**src/rtl/iob_spi_fl_arb_pkg.sv**
```systemverilog
// Shared definitions for the SPI flash arbiter: FSM state encoding,
// FL_COMMAND / FL_COMMANDTP field offsets and the default XIP fast-read
// command words that software normally programs into xip_command/_commandtp.
package iob_spi_fl_arb_pkg;

    typedef logic [2:0] arb_state_t;

    localparam arb_state_t ST_IDLE      = 3'd0;
    localparam arb_state_t ST_LOAD      = 3'd1;
    localparam arb_state_t ST_START     = 3'd2;
    localparam arb_state_t ST_WAIT_BUSY = 3'd3;
    localparam arb_state_t ST_WAIT_DONE = 3'd4;
    localparam arb_state_t ST_RESP      = 3'd5;

    // FL_COMMAND layout: opcode, data bit count, dummy cycle count.
    localparam int FL_CMD_OFF      = 0;
    localparam int FL_NDATA_OFF    = 8;
    localparam int FL_NDUMMY_OFF   = 16;
    // FL_COMMANDTP layout: address byte count, continuous-read flag.
    localparam int FL_TP_ADDRB_OFF = 0;
    localparam int FL_TP_CONT_OFF  = 8;

    // Assemble an FL_COMMAND word from its fields.
    function automatic logic [31:0] fl_command_word(
        input logic [7:0] cmd,
        input logic [6:0] ndata,
        input logic [5:0] ndummy
    );
        logic [31:0] w;
        w = 32'h0000_0000;
        w[FL_CMD_OFF +: 8]    = cmd;
        w[FL_NDATA_OFF +: 7]  = ndata;
        w[FL_NDUMMY_OFF +: 6] = ndummy;
        return w;
    endfunction

    // Fast read 0x0B, 32 data bits, 8 dummy cycles, 3 address bytes.
    localparam logic [31:0] XIP_COMMAND_DEF   = fl_command_word(8'h0B, 7'd32, 6'd8);
    localparam logic [31:0] XIP_COMMANDTP_DEF = 32'h0000_0003;

endpackage

```
**src/rtl/iob_spi_fl_arb_grant.sv**
```systemverilog
// Requester priority for the flash arbiter plus the cache burst counter.
// Ports:
//   grant_en    - arbiter is idle and the core is ready
//   cache_req   - cache read request level
//   sw_req      - registered software request pending flag
//   grant_cache - cache wins this cycle (combinational)
//   grant_sw    - software wins this cycle (combinational)
// The cache may win at most CACHE_BURST_MAX times in a row while software waits.
module iob_spi_fl_arb_grant #(
    parameter int CACHE_BURST_MAX = 4
) (
    input  logic clk,
    input  logic rst_n,
    input  logic grant_en,
    input  logic cache_req,
    input  logic sw_req,
    output logic grant_cache,
    output logic grant_sw
);

    localparam int                BW        = $clog2(CACHE_BURST_MAX + 1);
    localparam logic [BW-1:0]     BURST_LIM = BW'(CACHE_BURST_MAX);

    logic [BW-1:0] burst_cnt_r;

    // Pick the winner among pending requests.
    always_comb begin
        grant_cache = 1'b0;
        grant_sw    = 1'b0;
        if (grant_en) begin
            if (cache_req && sw_req) begin
                if (burst_cnt_r < BURST_LIM) begin
                    grant_cache = 1'b1;
                end else begin
                    grant_sw = 1'b1;
                end
            end else if (cache_req) begin
                grant_cache = 1'b1;
            end else if (sw_req) begin
                grant_sw = 1'b1;
            end else begin
                grant_cache = 1'b0;
            end
        end else begin
            grant_sw = 1'b0;
        end
    end

    // Count cache grants taken while software is waiting.
    always_ff @(posedge clk or negedge rst_n) begin
        if (!rst_n) begin
            burst_cnt_r <= '0;
        end else if (grant_sw || !sw_req) begin
            burst_cnt_r <= '0;
        end else if (grant_cache && (burst_cnt_r < BURST_LIM)) begin
            burst_cnt_r <= burst_cnt_r + 1'b1;
        end
    end

endmodule

```
**src/rtl/iob_spi_fl_arbiter.sv**
```systemverilog
// Arbiter between the cache read port and the software command registers
// in front of a single spi_master_fl core. One transaction at a time: the
// winner's fields are latched, a one-cycle start pulse is issued, the core's
// idle level is tracked through busy and back, and the read data plus a
// ready/done indication go back to the winner.
// Ports:
//   cache_valid/addr -> cache_rdata/cache_ready   cache read port (XIP)
//   sw_valid/addr/wdata/command/commandtp -> sw_rdata/sw_done   sw port
//   xip_command/xip_commandtp                     command words for cache reads
//   core_valid/addr/wdata/command/commandtp       latched start to the core
//   core_rdata/core_ready                         core result and idle level
//   timeout_err                                   core never went busy after a start
module iob_spi_fl_arbiter
    import iob_spi_fl_arb_pkg::*;
#(
    parameter int ADDR_W          = 32,
    parameter int DATA_W          = 32,
    parameter int CACHE_BURST_MAX = 4,
    parameter int TIMEOUT_W       = 8
) (
    input  logic              clk,
    input  logic              rst_n,
    input  logic              cache_valid,
    input  logic [ADDR_W-1:0] cache_addr,
    output logic [DATA_W-1:0] cache_rdata,
    output logic              cache_ready,
    input  logic              sw_valid,
    input  logic [ADDR_W-1:0] sw_addr,
    input  logic [DATA_W-1:0] sw_wdata,
    input  logic [31:0]       sw_command,
    input  logic [31:0]       sw_commandtp,
    output logic [DATA_W-1:0] sw_rdata,
    output logic              sw_done,
    input  logic [31:0]       xip_command,
    input  logic [31:0]       xip_commandtp,
    output logic              core_valid,
    output logic [ADDR_W-1:0] core_addr,
    output logic [DATA_W-1:0] core_wdata,
    output logic [31:0]       core_command,
    output logic [31:0]       core_commandtp,
    input  logic [DATA_W-1:0] core_rdata,
    input  logic              core_ready,
    output logic              timeout_err
);

    // Last watchdog value before giving up: 2^TIMEOUT_W-1 cycles in WAIT_BUSY.
    localparam logic [TIMEOUT_W-1:0] WD_LAST = {{(TIMEOUT_W-1){1'b1}}, 1'b0};

    arb_state_t           state_r;
    arb_state_t           state_nxt_s;
    logic                 owner_sw_r;
    logic                 sw_pend_r;
    logic [TIMEOUT_W-1:0] wd_cnt_r;

    logic                 grant_en_s;
    logic                 grant_cache_s;
    logic                 grant_sw_s;
    logic                 sw_accept_s;
    logic                 done_s;
    logic                 timeout_s;
    logic                 resp_s;
    logic [DATA_W-1:0]    resp_data_s;

    logic [DATA_W-1:0]    cache_rdata_r;
    logic                 cache_ready_r;
    logic [DATA_W-1:0]    sw_rdata_r;
    logic                 sw_done_r;
    logic                 core_valid_r;
    logic [ADDR_W-1:0]    core_addr_r;
    logic [DATA_W-1:0]    core_wdata_r;
    logic [31:0]          core_command_r;
    logic [31:0]          core_commandtp_r;
    logic                 timeout_err_r;

    assign cache_rdata    = cache_rdata_r;
    assign cache_ready    = cache_ready_r;
    assign sw_rdata       = sw_rdata_r;
    assign sw_done        = sw_done_r;
    assign core_valid     = core_valid_r;
    assign core_addr      = core_addr_r;
    assign core_wdata     = core_wdata_r;
    assign core_command   = core_command_r;
    assign core_commandtp = core_commandtp_r;
    assign timeout_err    = timeout_err_r;

    assign grant_en_s = (state_r == ST_IDLE) && core_ready;

    iob_spi_fl_arb_grant #(
        .CACHE_BURST_MAX (CACHE_BURST_MAX)
    ) u_grant (
        .clk         (clk),
        .rst_n       (rst_n),
        .grant_en    (grant_en_s),
        .cache_req   (cache_valid),
        .sw_req      (sw_pend_r),
        .grant_cache (grant_cache_s),
        .grant_sw    (grant_sw_s)
    );

    // A sw strobe is dropped while one is already queued or in flight.
    assign sw_accept_s = sw_valid && !sw_pend_r && !((state_r != ST_IDLE) && owner_sw_r);
    assign done_s      = (state_r == ST_WAIT_DONE) && core_ready;
    assign timeout_s   = (state_r == ST_WAIT_BUSY) && core_ready && (wd_cnt_r == WD_LAST);
    assign resp_s      = done_s || timeout_s;

    // Response data: core result on completion, zero on watchdog expiry.
    always_comb begin
        resp_data_s = '0;
        if (done_s) begin
            resp_data_s = core_rdata;
        end else begin
            resp_data_s = '0;
        end
    end

    // Next-state logic for the transaction sequencer.
    always_comb begin
        state_nxt_s = state_r;
        case (state_r)
            ST_IDLE: begin
                if (grant_cache_s || grant_sw_s) begin
                    state_nxt_s = ST_LOAD;
                end else begin
                    state_nxt_s = ST_IDLE;
                end
            end
            ST_LOAD:  state_nxt_s = ST_START;
            ST_START: state_nxt_s = ST_WAIT_BUSY;
            ST_WAIT_BUSY: begin
                if (!core_ready) begin
                    state_nxt_s = ST_WAIT_DONE;
                end else if (wd_cnt_r == WD_LAST) begin
                    state_nxt_s = ST_RESP;
                end else begin
                    state_nxt_s = ST_WAIT_BUSY;
                end
            end
            ST_WAIT_DONE: begin
                if (core_ready) begin
                    state_nxt_s = ST_RESP;
                end else begin
                    state_nxt_s = ST_WAIT_DONE;
                end
            end
            ST_RESP:  state_nxt_s = ST_IDLE;
            default:  state_nxt_s = ST_IDLE;
        endcase
    end

    // State register, winner record and start-acknowledge watchdog.
    always_ff @(posedge clk or negedge rst_n) begin
        if (!rst_n) begin
            state_r    <= ST_IDLE;
            owner_sw_r <= 1'b0;
            wd_cnt_r   <= '0;
        end else begin
            state_r <= state_nxt_s;
            if (grant_cache_s || grant_sw_s) begin
                owner_sw_r <= grant_sw_s;
            end
            if (state_r == ST_START) begin
                wd_cnt_r <= '0;
            end else if ((state_r == ST_WAIT_BUSY) && core_ready && (wd_cnt_r != WD_LAST)) begin
                wd_cnt_r <= wd_cnt_r + 1'b1;
            end
        end
    end

    // Software request pending flag.
    always_ff @(posedge clk or negedge rst_n) begin
        if (!rst_n) begin
            sw_pend_r <= 1'b0;
        end else if (grant_sw_s) begin
            sw_pend_r <= 1'b0;
        end else if (sw_accept_s) begin
            sw_pend_r <= 1'b1;
        end
    end

    // Latch the winner's fields at grant so they are stable from LOAD on; start pulse in START.
    always_ff @(posedge clk or negedge rst_n) begin
        if (!rst_n) begin
            core_valid_r     <= 1'b0;
            core_addr_r      <= '0;
            core_wdata_r     <= '0;
            core_command_r   <= 32'h0000_0000;
            core_commandtp_r <= 32'h0000_0000;
        end else begin
            core_valid_r <= (state_r == ST_LOAD);
            if (grant_cache_s) begin
                core_addr_r      <= cache_addr;
                core_wdata_r     <= '0;
                core_command_r   <= xip_command;
                core_commandtp_r <= xip_commandtp;
            end else if (grant_sw_s) begin
                core_addr_r      <= sw_addr;
                core_wdata_r     <= sw_wdata;
                core_command_r   <= sw_command;
                core_commandtp_r <= sw_commandtp;
            end
        end
    end

    // Route the result to the winner; done and error flags are sticky until the next sw strobe.
    always_ff @(posedge clk or negedge rst_n) begin
        if (!rst_n) begin
            cache_rdata_r <= '0;
            cache_ready_r <= 1'b0;
            sw_rdata_r    <= '0;
            sw_done_r     <= 1'b0;
            timeout_err_r <= 1'b0;
        end else begin
            cache_ready_r <= resp_s && !owner_sw_r;
            if (resp_s && !owner_sw_r) begin
                cache_rdata_r <= resp_data_s;
            end
            if (resp_s && owner_sw_r) begin
                sw_rdata_r <= resp_data_s;
                sw_done_r  <= 1'b1;
            end else if (sw_valid) begin
                sw_done_r <= 1'b0;
            end
            if (timeout_s) begin
                timeout_err_r <= 1'b1;
            end else if (sw_valid) begin
                timeout_err_r <= 1'b0;
            end
        end
    end

endmodule

```
**config.mk**
```make
export PLATFORM = ihp-sg13g2
export DESIGN_NAME = iob_spi_fl_arbiter
export DESIGN_NICKNAME = d
export VERILOG_FILES = /design/src/rtl/iob_spi_fl_arb_pkg.sv /design/src/rtl/iob_spi_fl_arb_grant.sv /design/src/rtl/iob_spi_fl_arbiter.sv
export SDC_FILE = /design/constraint.sdc
export NUM_CORES = 1
export LEC_CHECK = 0
export BUFFER_PORTS_ARGS = -buffer_cell sg13g2_buf_4
export CORE_UTILIZATION = 49
export CTS_CLUSTER_SIZE = 8
export DETAILED_ROUTE_END_ITERATION = 12
export GPL_TIMING_DRIVEN = 0
export PLACE_DENSITY = 0.82
export SKIP_CTS_REPAIR_TIMING = 1
export SLEW_MARGIN = 25
export SYNTH_ARGS = -nofsm -noshare
export SYNTH_HDL_FRONTEND = slang
export SYNTH_SLANG_ARGS = --single-unit
export TNS_END_PERCENT = 30
```
**constraint.sdc**
```tcl
create_clock -name clk -period 1.2 [get_ports clk]
set_input_delay 0.06 -clock clk [delete_from_list [all_inputs] [get_ports clk]]
set_output_delay 0.06 -clock clk [all_outputs]
set_load 0.03 [all_outputs]
```
### Word-level counts from Yosys, hierarchy flattened

Index checks and enable logic that the tools add are counted.

| storage, ports and cells | value |
|---|---|
| flip-flop bits (word level) | 212 |
| input port bits | 261 |
| output and inout port bits | 196 |
| logic and storage cells | 82 |

| operators by class | value |
|---|---|
| add/subtract/negate cells | 2 |
| order comparisons | 1 |
| eq/ne operators | 6 |
| muxes and demuxes | 32 |
| reductions and logical operators | 26 |

Operator list:

| cell | number |
|---|---|
| 32-bit two-way mux | 9 |
| 1-bit two-way mux | 16 |
| 8-bit two-way mux | 2 |
| 3-bit one-hot mux with 5 select lines | 1 |
| 1-bit logical AND | 12 |
| 3-bit two-way mux | 4 |
| 2-bit nonzero test | 6 |
| 8-bit by 1-bit adder with 8-bit output (second input constant) | 1 |
| 8-bit == test (second input constant) | 1 |
| 8-bit != test (second input constant) | 1 |
| 3-bit by 2-bit == test with 1-bit output (second input constant) | 2 |
| 3-bit by 1-bit adder with 3-bit output (second input constant) | 1 |
| 3-bit by 1-bit == test with 1-bit output (second input constant) | 1 |
| 3-bit == test (second input constant) | 1 |
| 1-bit zero test | 3 |
| 3-bit zero test | 1 |
| 1-bit logical OR | 3 |
| 3-bit less-than comparator (second input constant) | 1 |
| 3-bit nonzero test | 1 |

### Depth between registers and ports, before layout

Gate-level depths: netlist (run 1).

| depth | value |
|---|---|
| depth after elaboration | 7 |
| gate-level depth with buffers | 9 |
| gate-level depth less buffers | 4 |

### Modules after synthesis

A second synthesis (run 1) with hierarchy kept.

| second synthesis, totals | value |
|---|---|
| cell total of the unflattened synthesis | 1024 |
| area total of the unflattened synthesis | 17606.9 sq um |

By module, submodules not included:

| module | times used | cells each | area an instance (sq um) | seq. area each (sq um) |
|---|---|---|---|---|
| iob_spi_fl_arbiter | 1 | 1004 | 17282.1 | 10238.7 |
| iob_spi_fl_arb_grant | 1 | 20 | 324.8 | 147.0 |

### Worst setup path after synthesis (run 1)

Ideal clock, no wire load.

| timing path | value |
|---|---|
| kind | register to register |
| from | register state_r[2] |
| to | register core_addr_r[24] (netlist: core_addr[24]) |
| library setup time | 0.130 ns |
| data arrival time | 0.950 ns |
| path slack | 0.119 ns |
| cell stages (with the launch flop) | 9 |
| path buffers | 4 |
| period minus slack after synthesis | 1.081 ns |
| cell sequence | dfrbpq_1 > buf_4 > or2_1 > buf_4 > nor4_2 > buf_4 > buf_2 > a22oi_1 > o21ai_1 |

| on the way | value |
|---|---|
| cells in the longest elaborated chain, start to end | 4 |
| elaborated cells between the ends (all ways) | 6 |
| classes of those cells | 3 x mux; 3 x reduce/logical |

RTL lines:

| element | line | text |
|---|---|---|
| from (decl) | iob_spi_fl_arbiter.sv:49 | `arb_state_t state_r;` |
| from (signal assigned) | iob_spi_fl_arbiter.sv:157 | `state_r <= state_nxt_s;` |
| 3-bit zero test (*) | iob_spi_fl_arbiter.sv:86 | `assign grant_en_s = (state_r == ST_IDLE) && core_ready;` |
| 1-bit logical AND (*) | iob_spi_fl_arbiter.sv:86 |  |
| 1-bit two-way mux | iob_spi_fl_arb_grant.sv:30 | `if (grant_en) begin` |
| 32-bit two-way mux or 2-bit nonzero test (tied branches) | n/a |  |
| to (signal assigned) | iob_spi_fl_arbiter.sv:191 | `core_addr_r <= cache_addr;` |
| to (signal assigned) | iob_spi_fl_arbiter.sv:196 | `core_addr_r <= sw_addr;` |
| to (decl) | iob_spi_fl_arbiter.sv:69 | `logic [ADDR_W-1:0] core_addr_r;` |

Every way passes the cells marked *; elsewhere a longest branch is shown, timed or not.
A chain may end at the register's enable or synchronous reset.

### Worst setup path in the final report (run 1)

| timing path | value |
|---|---|
| from | register state_r[1] |
| to | register core_command_r[2] (netlist: core_command[2]) |

| on the way | value |
|---|---|
| cells in the longest elaborated chain, start to end | 4 |
| elaborated cells between the ends (all ways) | 6 |
| classes of those cells | 3 x mux; 3 x reduce/logical |

RTL lines:

| element | line | text |
|---|---|---|
| 3-bit zero test (*) | iob_spi_fl_arbiter.sv:86 |  |
| 1-bit logical AND (*) | iob_spi_fl_arbiter.sv:86 |  |
| 1-bit two-way mux | iob_spi_fl_arb_grant.sv:30 |  |
| 32-bit two-way mux or 2-bit nonzero test (tied branches) | n/a |  |
| to (signal assigned) | iob_spi_fl_arbiter.sv:193 | `core_command_r <= xip_command;` |
| to (signal assigned) | iob_spi_fl_arbiter.sv:198 | `core_command_r <= sw_command;` |
| to (decl) | iob_spi_fl_arbiter.sv:71 | `logic [31:0] core_command_r;` |

Marked as above.

==> summary.md, run 1 <==
| Metric | Value |
|---|---|
| Effective utilization at floorplan | `50.4%` |
| Final setup violating endpoints | `184` |
| Num CTS Buffers | `32` |
| Max Slew Vio Count | `0` |
| Path type of the worst min-delay path | `in2reg` |
| Status | `complete, but fails checks` |
| DR vias/cell | `7.06` |
| Final-layout worst hold slack | `between 0.03 and 0.04 ns` |
| Antenna violations before repair | `1` |
| Via count | `12900` |
| Transition at the pin with the smallest max-transition slack | `0.368 ns` |
| CP startpoint | `state_r[1]$_DFF_PN0_` |
| Most frequent cells in the layout | `480 x sg13g2_buf_4, 257 x sg13g2_dlygate4sd3_1, 206 x sg13g2_dfrbpq_1, 168 x sg13g2_o21ai_1, 129 x sg13g2_nand2_1` |
| Area of the multi-input gates | `5200 um^2` |
| Cells after DPL | `1519` |
| Mean Syn Cell Area | `17.6 um^2` |
| WP data arrival | `about 1.7 ns` |
| Floorplan die area | `48800 um^2` |
| Ratio of cells with drive above 1 in the final layout | `34.9%` |
| Die extent in x | `221 um` |
| Core area | `33600 um^2` |
| Overall overflow remaining after global route | `0` |
| Most common cell after layout, fill and taps aside | `sg13g2_buf_4` |
| # Max-Cap Violations | `0` |
| Wire length of the first global-routing pass | `79900 um` |
| Worst IR Drop VDD | `14400 uV` |
| I/O Buffers | `455` |
| Type of the worst setup path | `reg2reg` |
| Required time of the worst setup path | `between 1 and 1.5 ns` |
| Part of the Yosys area used for sequential elements | `61.3%` |
| All-Layer GR Usage | `14.9%` |
| Maximum count of clock buffers along a single path | `3` |
| Distinct cell type count after synthesis | `26` |
| Most frequently used flop master after synthesis | `sg13g2_dfrbpq_1` |
| Router iterations before antenna repair | `5` |
| Violation count after the first detailed-routing iteration | `1628` |
| Place WS | `-0.659 ns` |
| Per-cell routed wire length | `between 40 and 50 um` |
| Yosys Warn Count | `1` |
| Static leakage | `612 nW` |
| Number of synthesized register bits | `roughly 210` |
| Gate Count Post-Synth | `963` |
| Number of tap cells added at floorplan | `0` |
| Top achievable clock speed | `around 0.67 GHz` |
| Power per cell area | `1120 nW/um^2` |
| Number of inserted filler cells in the final layout | `between 500 and 600` |
| Clock Sink Count | `212` |
| Unrepaired setup endpoints after global routing | `true` |
| Reg2reg start | `state_r[1]$_DFF_PN0_` |
| Final wirelength | `83500 um` |
| Clock tree from TritonCTS | `built` |
| Mapped Nets | `approximately 1200` |
| Number of nets in the layout | `2092` |
| Final standard cell count with taps included and fillers excluded | `around 1800` |
| Synth Cell Area | `16900 um^2` |
| Final worst slack | `-0.288 ns` |
| Final estimated routing congestion in global placement | `0.689` |
| Clock-pin slew on the worst setup and hold paths | `0.03 ns` |
| Core Rows | `48` |
| Largest net degree at the start of global routing | `9` |
| Half-perimeter wire length of the detailed placement result | `46500 um` |
| Latest clock arrival within the worst-skew pair | `0.32 ns` |
| Number of remaining DRC errors | `0` |
| Max-fanout violation count | `0` |
| DIE HEIGHT | `221 um` |
| Final critical path time including I/O delays and setup | `1.49 ns` |
| Area occupied by registers | `10400 um^2` |
| Critical path startpoint category | `flip-flop` |
| Start point of the worst hold path | `core_ready` |
| Final Skew | `0.0122 ns` |
| Number of I/O pins | `between 400 and 500` |
| Final Hold Vio Count | `0` |
| Maximum fanout along the worst path | `8` |
| Post-layout utilization of the core | `93.8%` |
| Portion of the clock cycle consumed by the worst path in the final layout | `124%` |
| Remaining number of nets flagged by the antenna check after routing | `0` |
| CTS HTree Levels | `2` |
| Capturing element type of the critical path | `flip-flop` |
| Violations in the final reports | `negative setup slack` |
| Clock tree root buffer cell | `sg13g2_buf_8` |
| Worst slew margin relative to its limit | `85.3%` |
| Via count of the first global-routing pass | `about 9700` |
| Area Overhead vs Synth | `86.1%` |
per-stage QoR:
step | instance area (um^2) | total power, mW | setup TNS, ns
floorplan | 16900 | 20.5 | 0
global route | 31500 | 35.9 | -31.64
finish | 31500 | 35.2 | -21.78
CTS | 25700 | 32.2 | -81.10
detailed placement | 24300 | 26.4 | -79.49
global placement | 23600 | 25.9 | -99.08
registers in the layout (all words and copies together), names as in the netlist:
signal	flops
sw_rdata	32
core_valid	1
timeout_err	1
cache_rdata	32
u_grant.burst_cnt_r	3
core_command	32
core_addr	32
core_wdata	32
sw_pend_r	1
owner_sw_r	1
state_r	3
cache_ready	1
sw_done	1
wd_cnt_r	8
core_commandtp	32
routing by layer:
metal / track usage (%) / share of wire [%] / wire length [um] / vias up
Metal2: 35.8 / 45 / 37500 / 6434
Metal3: 24.2 / 39 / 32900 / 1307
Metal1: - / - / - / 5129
Metal5: 0.0504 / 0.66 / 547 / -
Metal4: 0.459 / 15 / 12500 / 61
cell families (layout without fill, tap and decap cells):
kind of cell | after synthesis | after routing | share of synthesized area [%]
compound gates | 306 | 306 | 17.4
xor+xnor | 5 | 5 | 0.428
buf+inv | 182 | 1050 | 8.28
flops | 212 | 212 | 61.3
mux | 1 | 1 | 0.107
other cells | 0 | 1 | 0
simple gates | 257 | 257 | 12.5
where the power goes:
group / switching (mW) / internal (mW)
Clock: 2.30 / 3.69
Sequential: 1.73 / 14.1
Combinational: 7.58 / 5.84
Total: 11.6 / 23.6
cell usage after synthesis, drive strengths merged (6+ instances only):
cell / count / area [um^2]
a21oi: 40 / 363
dfrbpq: 212 / 10400
nor3: 8 / 79.8
nor4: 6 / 76.2
nor2: 16 / 116
inv: 108 / 588
buf: 74 / 815
o21ai: 168 / 1520
nand2: 135 / 980
a22oi: 96 / 1040
nand2b: 70 / 635
nor2b: 6 / 54.4
worst max-delay path, stage by stage (launching register included):
cell	delay (ns)
sg13g2_dfrbpq_2	0.19
sg13g2_buf_8	0.08
sg13g2_nor2_1	0.13
sg13g2_nand3_1	0.10
sg13g2_buf_1	0.10
sg13g2_buf_4	0.09
sg13g2_buf_4	0.12
sg13g2_buf_2	0.11
sg13g2_buf_2	0.14
sg13g2_a22oi_1	0.16
sg13g2_o21ai_1	0.12
cell type report:
class / count / area share, %
multi-input combinational: 569 / 16.5
buffer: 72 / 4.03
clock inverter: 1 / 0.0345
sequential: 212 / 33.0
antenna: 1 / 0.0173
clock buffer: 33 / 4.40
inverter: 108 / 1.86
timing repair buffer: 836 / 40.2
final timing paths:
check	to	slack (ns)	depth (start not counted)
min in group asynchronous	sw_rdata[29]$_DFFE_PN0P_	0.39	3
setup / recovery	core_command[2]$_DFFE_PN0P_	-0.29	10
hold / removal	state_r[0]$_DFF_PN0_	0.04	3
max in group asynchronous	cache_rdata[17]$_DFFE_PN0P_	0.08	6
setup reg to reg	core_command[2]$_DFFE_PN0P_	-0.29	10
hold reg to reg	core_wdata[21]$_DFFE_PN0P_	0.30	2
No activity file was read; power rests on OpenSTA's default activity.
==> run 2: changes to the inputs <==
REMOVE_ABC_BUFFERS = 1   (was default)
==> summary.md, run 2 (same netlist as run 1, synthesis figures left out) <==
| Metric | Value |
|---|---|
| Overall overflow remaining after global route | `0 (unchanged)` |
| Reg2reg start | `state_r[0]$_DFF_PN0_ (was state_r[1]$_DFF_PN0_)` |
| Most frequent cells in the layout | `470 x sg13g2_buf_4, 253 x sg13g2_dlygate4sd3_1, 206 x sg13g2_dfrbpq_1, 168 x sg13g2_o21ai_1, 133 x sg13g2_nand2_1 (was 480 x sg13g2_buf_4, 257 x sg13g2_dlygate4sd3_1, 206 x sg13g2_dfrbpq_1, 168 x sg13g2_o21ai_1, 129 x sg13g2_nand2_1)` |
| Area of the multi-input gates | `5200 um^2 (unchanged)` |
| Capturing element type of the critical path | `flip-flop (unchanged)` |
| Number of remaining DRC errors | `0 (unchanged)` |
| Violations in the final reports | `negative hold slack, negative setup slack (was negative setup slack)` |
| Number of antenna diodes | `0 (was 1)` |
| Post-layout utilization of the core | `92.5% (was 93.8%)` |
| Area Overhead vs Synth | `83.4% (was 86.1%)` |
| Portion of the clock cycle consumed by the worst path in the final layout | `126% (was 124%)` |
| Per-cell routed wire length | `43.4 um (was 45.6 um)` |
| CTS HTree Levels | `2 (unchanged)` |
| Final wirelength | `78300 um (was 83500 um)` |
| Max-fanout violation count | `0 (unchanged)` |
| Via count | `12400 (was 12900)` |
| Hold Path Cell Cnt | `3 (unchanged)` |
| Clock tree root buffer cell | `sg13g2_buf_8 (unchanged)` |
| Effective utilization at floorplan | `50.4% (unchanged)` |
| Half-perimeter wire length of the detailed placement result | `45300 um (was 46500 um)` |
| Area occupied by registers | `10400 um^2 (unchanged)` |
| Path type of the worst min-delay path | `in2reg (unchanged)` |
| Clock Sink Count | `212 (unchanged)` |
| Type of the worst setup path | `reg2reg (unchanged)` |
| Critical path startpoint category | `flip-flop (unchanged)` |
| All-Layer GR Usage | `14.3% (was 14.9%)` |
| Switching power of the nets | `11.2 mW (was 11.6 mW)` |
| Post-route cell area | `31100 um^2 (was 31500 um^2)` |
| Transition at the pin with the smallest max-transition slack | `0.318 ns (was 0.368 ns)` |
| Total cell area at the placement stage | `23700 um^2 (was 24300 um^2)` |
| Final Skew | `0.0109 ns (was 0.0122 ns)` |
| Die extent in x | `221 um (unchanged)` |
| Ratio of cells with drive above 1 in the final layout | `33.8% (was 34.9%)` |
| Total Negative Setup Slacks | `-13.63 ns (was -21.78 ns)` |
| Number of I/O pins | `457 (unchanged)` |
| Unrepaired setup endpoints after global routing | `true (unchanged)` |
| Via count of the first global-routing pass | `9452 (was 9736)` |
| Final setup violating endpoints | `172 (was 184)` |
| Largest net degree at the start of global routing | `9 (unchanged)` |
| Antenna violations before repair | `0 (was 1)` |
| WP data arrival | `1.62 ns (was 1.65 ns)` |
| Static leakage | `628 nW (was 612 nW)` |
| Top achievable clock speed | `0.663 GHz (was 0.672 GHz)` |
| Number of inserted filler cells in the final layout | `607 (was 574)` |
| Violation count after the first detailed-routing iteration | `1235 (was 1628)` |
| Number of nets in the layout | `2067 (was 2092)` |
| Final-layout worst hold slack | `-0.0163 ns (was 0.0377 ns)` |
| Max Slew Vio Count | `0 (unchanged)` |
| Remaining number of nets flagged by the antenna check after routing | `0 (unchanged)` |
| Capturing point of the worst reg2reg path | `core_command[15]$_DFFE_PN0P_ (was core_command[2]$_DFFE_PN0P_)` |
| DIE HEIGHT | `221 um (unchanged)` |
| Worst slew margin relative to its limit | `87.3% (was 85.3%)` |
| Destination of the worst hold path | `core_command[11]$_DFFE_PN0P_ (was state_r[0]$_DFF_PN0_)` |
| Power per cell area | `1120 nW/um^2 (about the same)` |
| Core area | `33600 um^2 (unchanged)` |
| Place WS | `-0.692 ns (was -0.659 ns)` |
| Wire length of the first global-routing pass | `77200 um (was 79900 um)` |
| Maximum count of clock buffers along a single path | `3 (unchanged)` |
| Worst IR Drop VDD | `18400 uV (was 14400 uV)` |
| Clock tree from TritonCTS | `built (unchanged)` |
| Number of cells on the worst reg-to-reg path | `10 (unchanged)` |
| Internal reg-to-reg setup slack | `-0.31 ns (was -0.29 ns)` |
| Clock-pin slew on the worst setup and hold paths | `0.03 ns (about the same)` |
| # Max-Cap Violations | `0 (unchanged)` |
| Final worst slack | `-0.307 ns (was -0.288 ns)` |
| Final Hold Vio Count | `1 (was 0)` |
| Required time of the worst setup path | `1.31 ns (was 1.37 ns)` |
| Router iterations before antenna repair | `5 (unchanged)` |
| Switching Fraction | `32.2% (was 32.9%)` |
| Clock power frac | `17.0% (about the same)` |
| Start point of the worst hold path | `xip_command[11] (was core_ready)` |
| I/O Buffers | `456 (was 455)` |
| Final standard cell count with taps included and fillers excluded | `1806 (was 1832)` |
| Maximum fanout along the worst path | `8 (unchanged)` |
| Core Rows | `48 (unchanged)` |
| DR vias/cell | `6.88 (was 7.06)` |
| Cell internal power dissipation | `23.5 mW (was 23.6 mW)` |
| Num CTS Buffers | `32 (unchanged)` |
| Combinational Power Share | `37.6% (was 38.1%)` |
| Final critical path time including I/O delays and setup | `1.51 ns (was 1.49 ns)` |
| Total power after layout | `34.7 mW (was 35.2 mW)` |
| Latest clock arrival within the worst-skew pair | `0.30 ns (was 0.32 ns)` |
| Most common cell after layout, fill and taps aside | `sg13g2_buf_4 (unchanged)` |
| Cells after DPL | `1480 (was 1519)` |
| Final estimated routing congestion in global placement | `0.726 (was 0.689)` |
| Number of tap cells added at floorplan | `0 (unchanged)` |
| Portion of total power attributed to sequential cells | `45.3% (was 44.9%)` |
| Status | `complete, but fails checks (unchanged)` |
| Floorplan die area | `48800 um^2 (unchanged)` |
run 2: cell count changes in the layout (fill, tap and decap cells not counted), sizes merged:
cell,delta
antennanp,-1
buf,-21
dlygate4sd3,-4
run 2: critical path: stages (launching register included):
cell and delay [ns]:
sg13g2_dfrbpq_2 0.19, sg13g2_buf_8 0.08, sg13g2_nand2b_2 0.16, sg13g2_nor2_2 0.11, sg13g2_nand3_1 0.13, sg13g2_buf_8 0.13, sg13g2_buf_16 0.08, sg13g2_buf_16 0.07
sg13g2_buf_16 0.07, sg13g2_buf_16 0.07, sg13g2_o21ai_1 0.21
run 2: final cells by class:
cell class | count | area share [%]
clock buffers | 33 | 4.47
multi-input cells | 569 | 16.7
clock inverters | 1 | 0.0350
flip-flops and latches | 212 | 33.4
inverters | 108 | 1.89
repair buffers | 883 | 43.4
run 2: per-layer routing:
layer / share of wire (%) / track usage [%] / vias to the layer above / wire length (um)
Metal3: 39 / 23.9 / 1186 / 30700
Metal1: - / - / 5082 / -
Metal5: 0.64 / 0 / - / 504
Metal2: 47 / 34.0 / 6109 / 37000
Metal4: 13 / 0.378 / 50 / 10000
run 2: power by group through the flow:
stage / Clock [mW] / Sequential [mW] / Combinational, mW
3_3_place_gp: 0 / 15.1 / 10.2
3_5_place_dp: 0 / 15.3 / 10.8
2_1_floorplan: 0 / 17.8 / 2.66
5_1_grt: 6.08 / 15.9 / 13.6
4_1_cts: 5.73 / 15.3 / 10.8
6_report: 5.91 / 15.7 / 13.1
run 2: how the worst max path moves through the flow:
stage                                     from                            to  cells after the start  slack (ns)
after global routing      state_r[0]$_DFF_PN0_  core_command[15]$_DFFE_PN0P_                     10       -0.43
after floorplan           state_r[0]$_DFF_PN0_      core_addr[0]$_DFFE_PN0P_                      4       -2.28
after global placement    state_r[0]$_DFF_PN0_  core_command[29]$_DFFE_PN0P_                      4       -4.30
final                     state_r[0]$_DFF_PN0_  core_command[15]$_DFFE_PN0P_                     10       -0.31
after CTS                 state_r[0]$_DFF_PN0_      sw_rdata[11]$_DFFE_PN0P_                      8       -0.72
after detailed placement  state_r[0]$_DFF_PN0_      sw_rdata[18]$_DFFE_PN0P_                      8       -0.69
==> run 3: changes to the inputs <==
BUFFER_PORTS_ARGS = -buffer_cell sg13g2_buf_2   (was -buffer_cell sg13g2_buf_4)
==> summary.md, run 3 (same netlist as run 1, synthesis figures left out) <==
| Metric | Value |
|---|---|
| Hold Path Cell Cnt | `3 (unchanged)` |
| Transition at the pin with the smallest max-transition slack | `0.317 ns (was 0.318 ns)` |
| Antenna violations before repair | `0 (unchanged)` |
| Final worst slack | `-0.259 ns (was -0.307 ns)` |
| CTS HTree Levels | `2 (unchanged)` |
| Final Skew | `0.0179 ns (was 0.0109 ns)` |
| Core area | `33600 um^2 (unchanged)` |
| Number of tap cells added at floorplan | `0 (unchanged)` |
| Router iterations before antenna repair | `5 (unchanged)` |
| Final critical path time including I/O delays and setup | `1.46 ns (was 1.51 ns)` |
| Portion of the clock cycle consumed by the worst path in the final layout | `122% (was 126%)` |
| Maximum count of clock buffers along a single path | `3 (unchanged)` |
| DIE HEIGHT | `221 um (unchanged)` |
| Die extent in x | `221 um (unchanged)` |
| Number of cells on the worst reg-to-reg path | `10 (unchanged)` |
| All-Layer GR Usage | `13.3% (was 14.3%)` |
| Path type of the worst min-delay path | `in2reg (unchanged)` |
| Number of nets in the layout | `2072 (was 2067)` |
| Half-perimeter wire length of the detailed placement result | `42600 um (was 45300 um)` |
| Worst IR Drop VDD | `14400 uV (was 18400 uV)` |
| Internal reg-to-reg setup slack | `-0.26 ns (was -0.31 ns)` |
| Worst slew margin relative to its limit | `87.3% (about the same)` |
| Latest clock arrival within the worst-skew pair | `0.31 ns (was 0.30 ns)` |
| Area Overhead vs Synth | `69.2% (was 83.4%)` |
| Post-route cell area | `28700 um^2 (was 31100 um^2)` |
| Clock tree root buffer cell | `sg13g2_buf_8 (unchanged)` |
| Type of the worst setup path | `reg2reg (unchanged)` |
| Post-layout utilization of the core | `85.3% (was 92.5%)` |
| Unrepaired setup endpoints after global routing | `true (unchanged)` |
| Most common cell after layout, fill and taps aside | `sg13g2_buf_2 (was sg13g2_buf_4)` |
| Start point of the worst hold path | `xip_command[7] (was xip_command[11])` |
| Capturing point of the worst reg2reg path | `core_command[12]$_DFFE_PN0P_ (was core_command[15]$_DFFE_PN0P_)` |
| Via count of the first global-routing pass | `9295 (was 9452)` |
| Number of remaining DRC errors | `0 (unchanged)` |
| Largest net degree at the start of global routing | `9 (unchanged)` |
| WP data arrival | `1.59 ns (was 1.62 ns)` |
| Clock-pin slew on the worst setup and hold paths | `0.03 ns (about the same)` |
| I/O Buffers | `456 (unchanged)` |
| Final Hold Vio Count | `0 (was 1)` |
| Status | `complete, but fails checks (unchanged)` |
| Static leakage | `690 nW (was 628 nW)` |
| Overall overflow remaining after global route | `0 (unchanged)` |
| # Max-Cap Violations | `0 (unchanged)` |
| Total cell area at the placement stage | `21300 um^2 (was 23700 um^2)` |
| Wire length of the first global-routing pass | `72600 um (was 77200 um)` |
| Num CTS Buffers | `32 (unchanged)` |
| Final estimated routing congestion in global placement | `0.738 (was 0.726)` |
| Via count | `12600 (was 12400)` |
| Critical path startpoint category | `flip-flop (unchanged)` |
| Violation count after the first detailed-routing iteration | `1426 (was 1235)` |
| Max Slew Vio Count | `0 (unchanged)` |
| Final setup violating endpoints | `142 (was 172)` |
| Capturing element type of the critical path | `flip-flop (unchanged)` |
| Power per cell area | `1150 nW/um^2 (was 1120 nW/um^2)` |
| Top achievable clock speed | `0.686 GHz (was 0.663 GHz)` |
| Number of antenna diodes | `0 (unchanged)` |
| Clock Sink Count | `212 (unchanged)` |
| Final-layout worst hold slack | `0.00941 ns (was -0.0163 ns)` |
| Total Negative Setup Slacks | `-11.66 ns (was -13.63 ns)` |
| Place WS | `-0.790 ns (was -0.692 ns)` |
| Effective utilization at floorplan | `50.4% (unchanged)` |
| Reg2reg start | `state_r[0]$_DFF_PN0_ (unchanged)` |
| Destination of the worst hold path | `core_command[7]$_DFFE_PN0P_ (was core_command[11]$_DFFE_PN0P_)` |
| DR vias/cell | `6.97 (was 6.88)` |
| Remaining number of nets flagged by the antenna check after routing | `0 (unchanged)` |
| Ratio of cells with drive above 1 in the final layout | `34.4% (was 33.8%)` |
| Per-cell routed wire length | `42.3 um (was 43.4 um)` |
| Number of I/O pins | `457 (unchanged)` |
| Max-fanout violation count | `0 (unchanged)` |
| Final wirelength | `76600 um (was 78300 um)` |
| Core Rows | `48 (unchanged)` |
| Floorplan die area | `48800 um^2 (unchanged)` |
| Violations in the final reports | `negative setup slack (was negative hold slack, negative setup slack)` |
| Required time of the worst setup path | `1.33 ns (was 1.31 ns)` |
| Most frequent cells in the layout | `487 x sg13g2_buf_2, 256 x sg13g2_dlygate4sd3_1, 208 x sg13g2_dfrbpq_1, 168 x sg13g2_o21ai_1, 133 x sg13g2_nand2_1 (was 470 x sg13g2_buf_4, 253 x sg13g2_dlygate4sd3_1, 206 x sg13g2_dfrbpq_1, 168 x sg13g2_o21ai_1, 133 x sg13g2_nand2_1)` |
| Clock tree from TritonCTS | `built (unchanged)` |
| Maximum fanout along the worst path | `6 (was 8)` |
run 3: report_power, final:
group	internal (mW)	total (mW)	switching, mW
sequential	14.1	15.7	1.59
combinational	4.34	11.6	7.22
clock	3.69	5.86	2.17
run 3: area by class of cell:
type	count	area, um^2
clock buffers	33	1390
clock inverters	1	10.9
fillers	876	4940
inverters	108	588
multi-input cells	569	5250
flip-flops and latches	212	10400
repair buffers	888	11000
run 3: how the worst max path moves through the flow:
stage,startpoint,to,cells after the start
2_1_floorplan,state_r[0]$_DFF_PN0_,core_addr[0]$_DFFE_PN0P_,4
3_3_place_gp,state_r[0]$_DFF_PN0_,core_command[29]$_DFFE_PN0P_,4
3_5_place_dp,state_r[0]$_DFF_PN0_,core_command[4]$_DFFE_PN0P_,9
4_1_cts,state_r[0]$_DFF_PN0_,core_command[24]$_DFFE_PN0P_,9
5_1_grt,state_r[0]$_DFF_PN0_,core_command[12]$_DFFE_PN0P_,10
6_report,state_r[0]$_DFF_PN0_,core_command[12]$_DFFE_PN0P_,10
run 3: routing by layer:
| layer | GRT usage, % | vias to the layer above | wire length [um] |
|---|---|---|---|
| Metal5 | 0 | - | 461 |
| Metal4 | 0.369 | 84 | 12400 |
| Metal3 | 22.0 | 1401 | 29200 |
| Metal2 | 31.6 | 6049 | 34600 |
| Metal1 | - | 5094 | - |
run 3: critical path, stage by stage, from the launching register on:
cell	delay, ns
sg13g2_dfrbpq_2	0.19
sg13g2_buf_8	0.08
sg13g2_nand2b_2	0.17
sg13g2_nor4_2	0.13
sg13g2_buf_2	0.15
sg13g2_buf_8	0.11
sg13g2_buf_16	0.08
sg13g2_buf_16	0.07
sg13g2_buf_8	0.08
sg13g2_a22oi_1	0.11
sg13g2_o21ai_1	0.12
run 3: per-stage QoR:
stage / instances / power (mW)
finish: 1811 / 33.1
global route: 1811 / 33.9
CTS: 1514 / 30.2
detailed placement: 1480 / 24.5
global placement: 1345 / 23.7
floorplan: 889 / 20.5
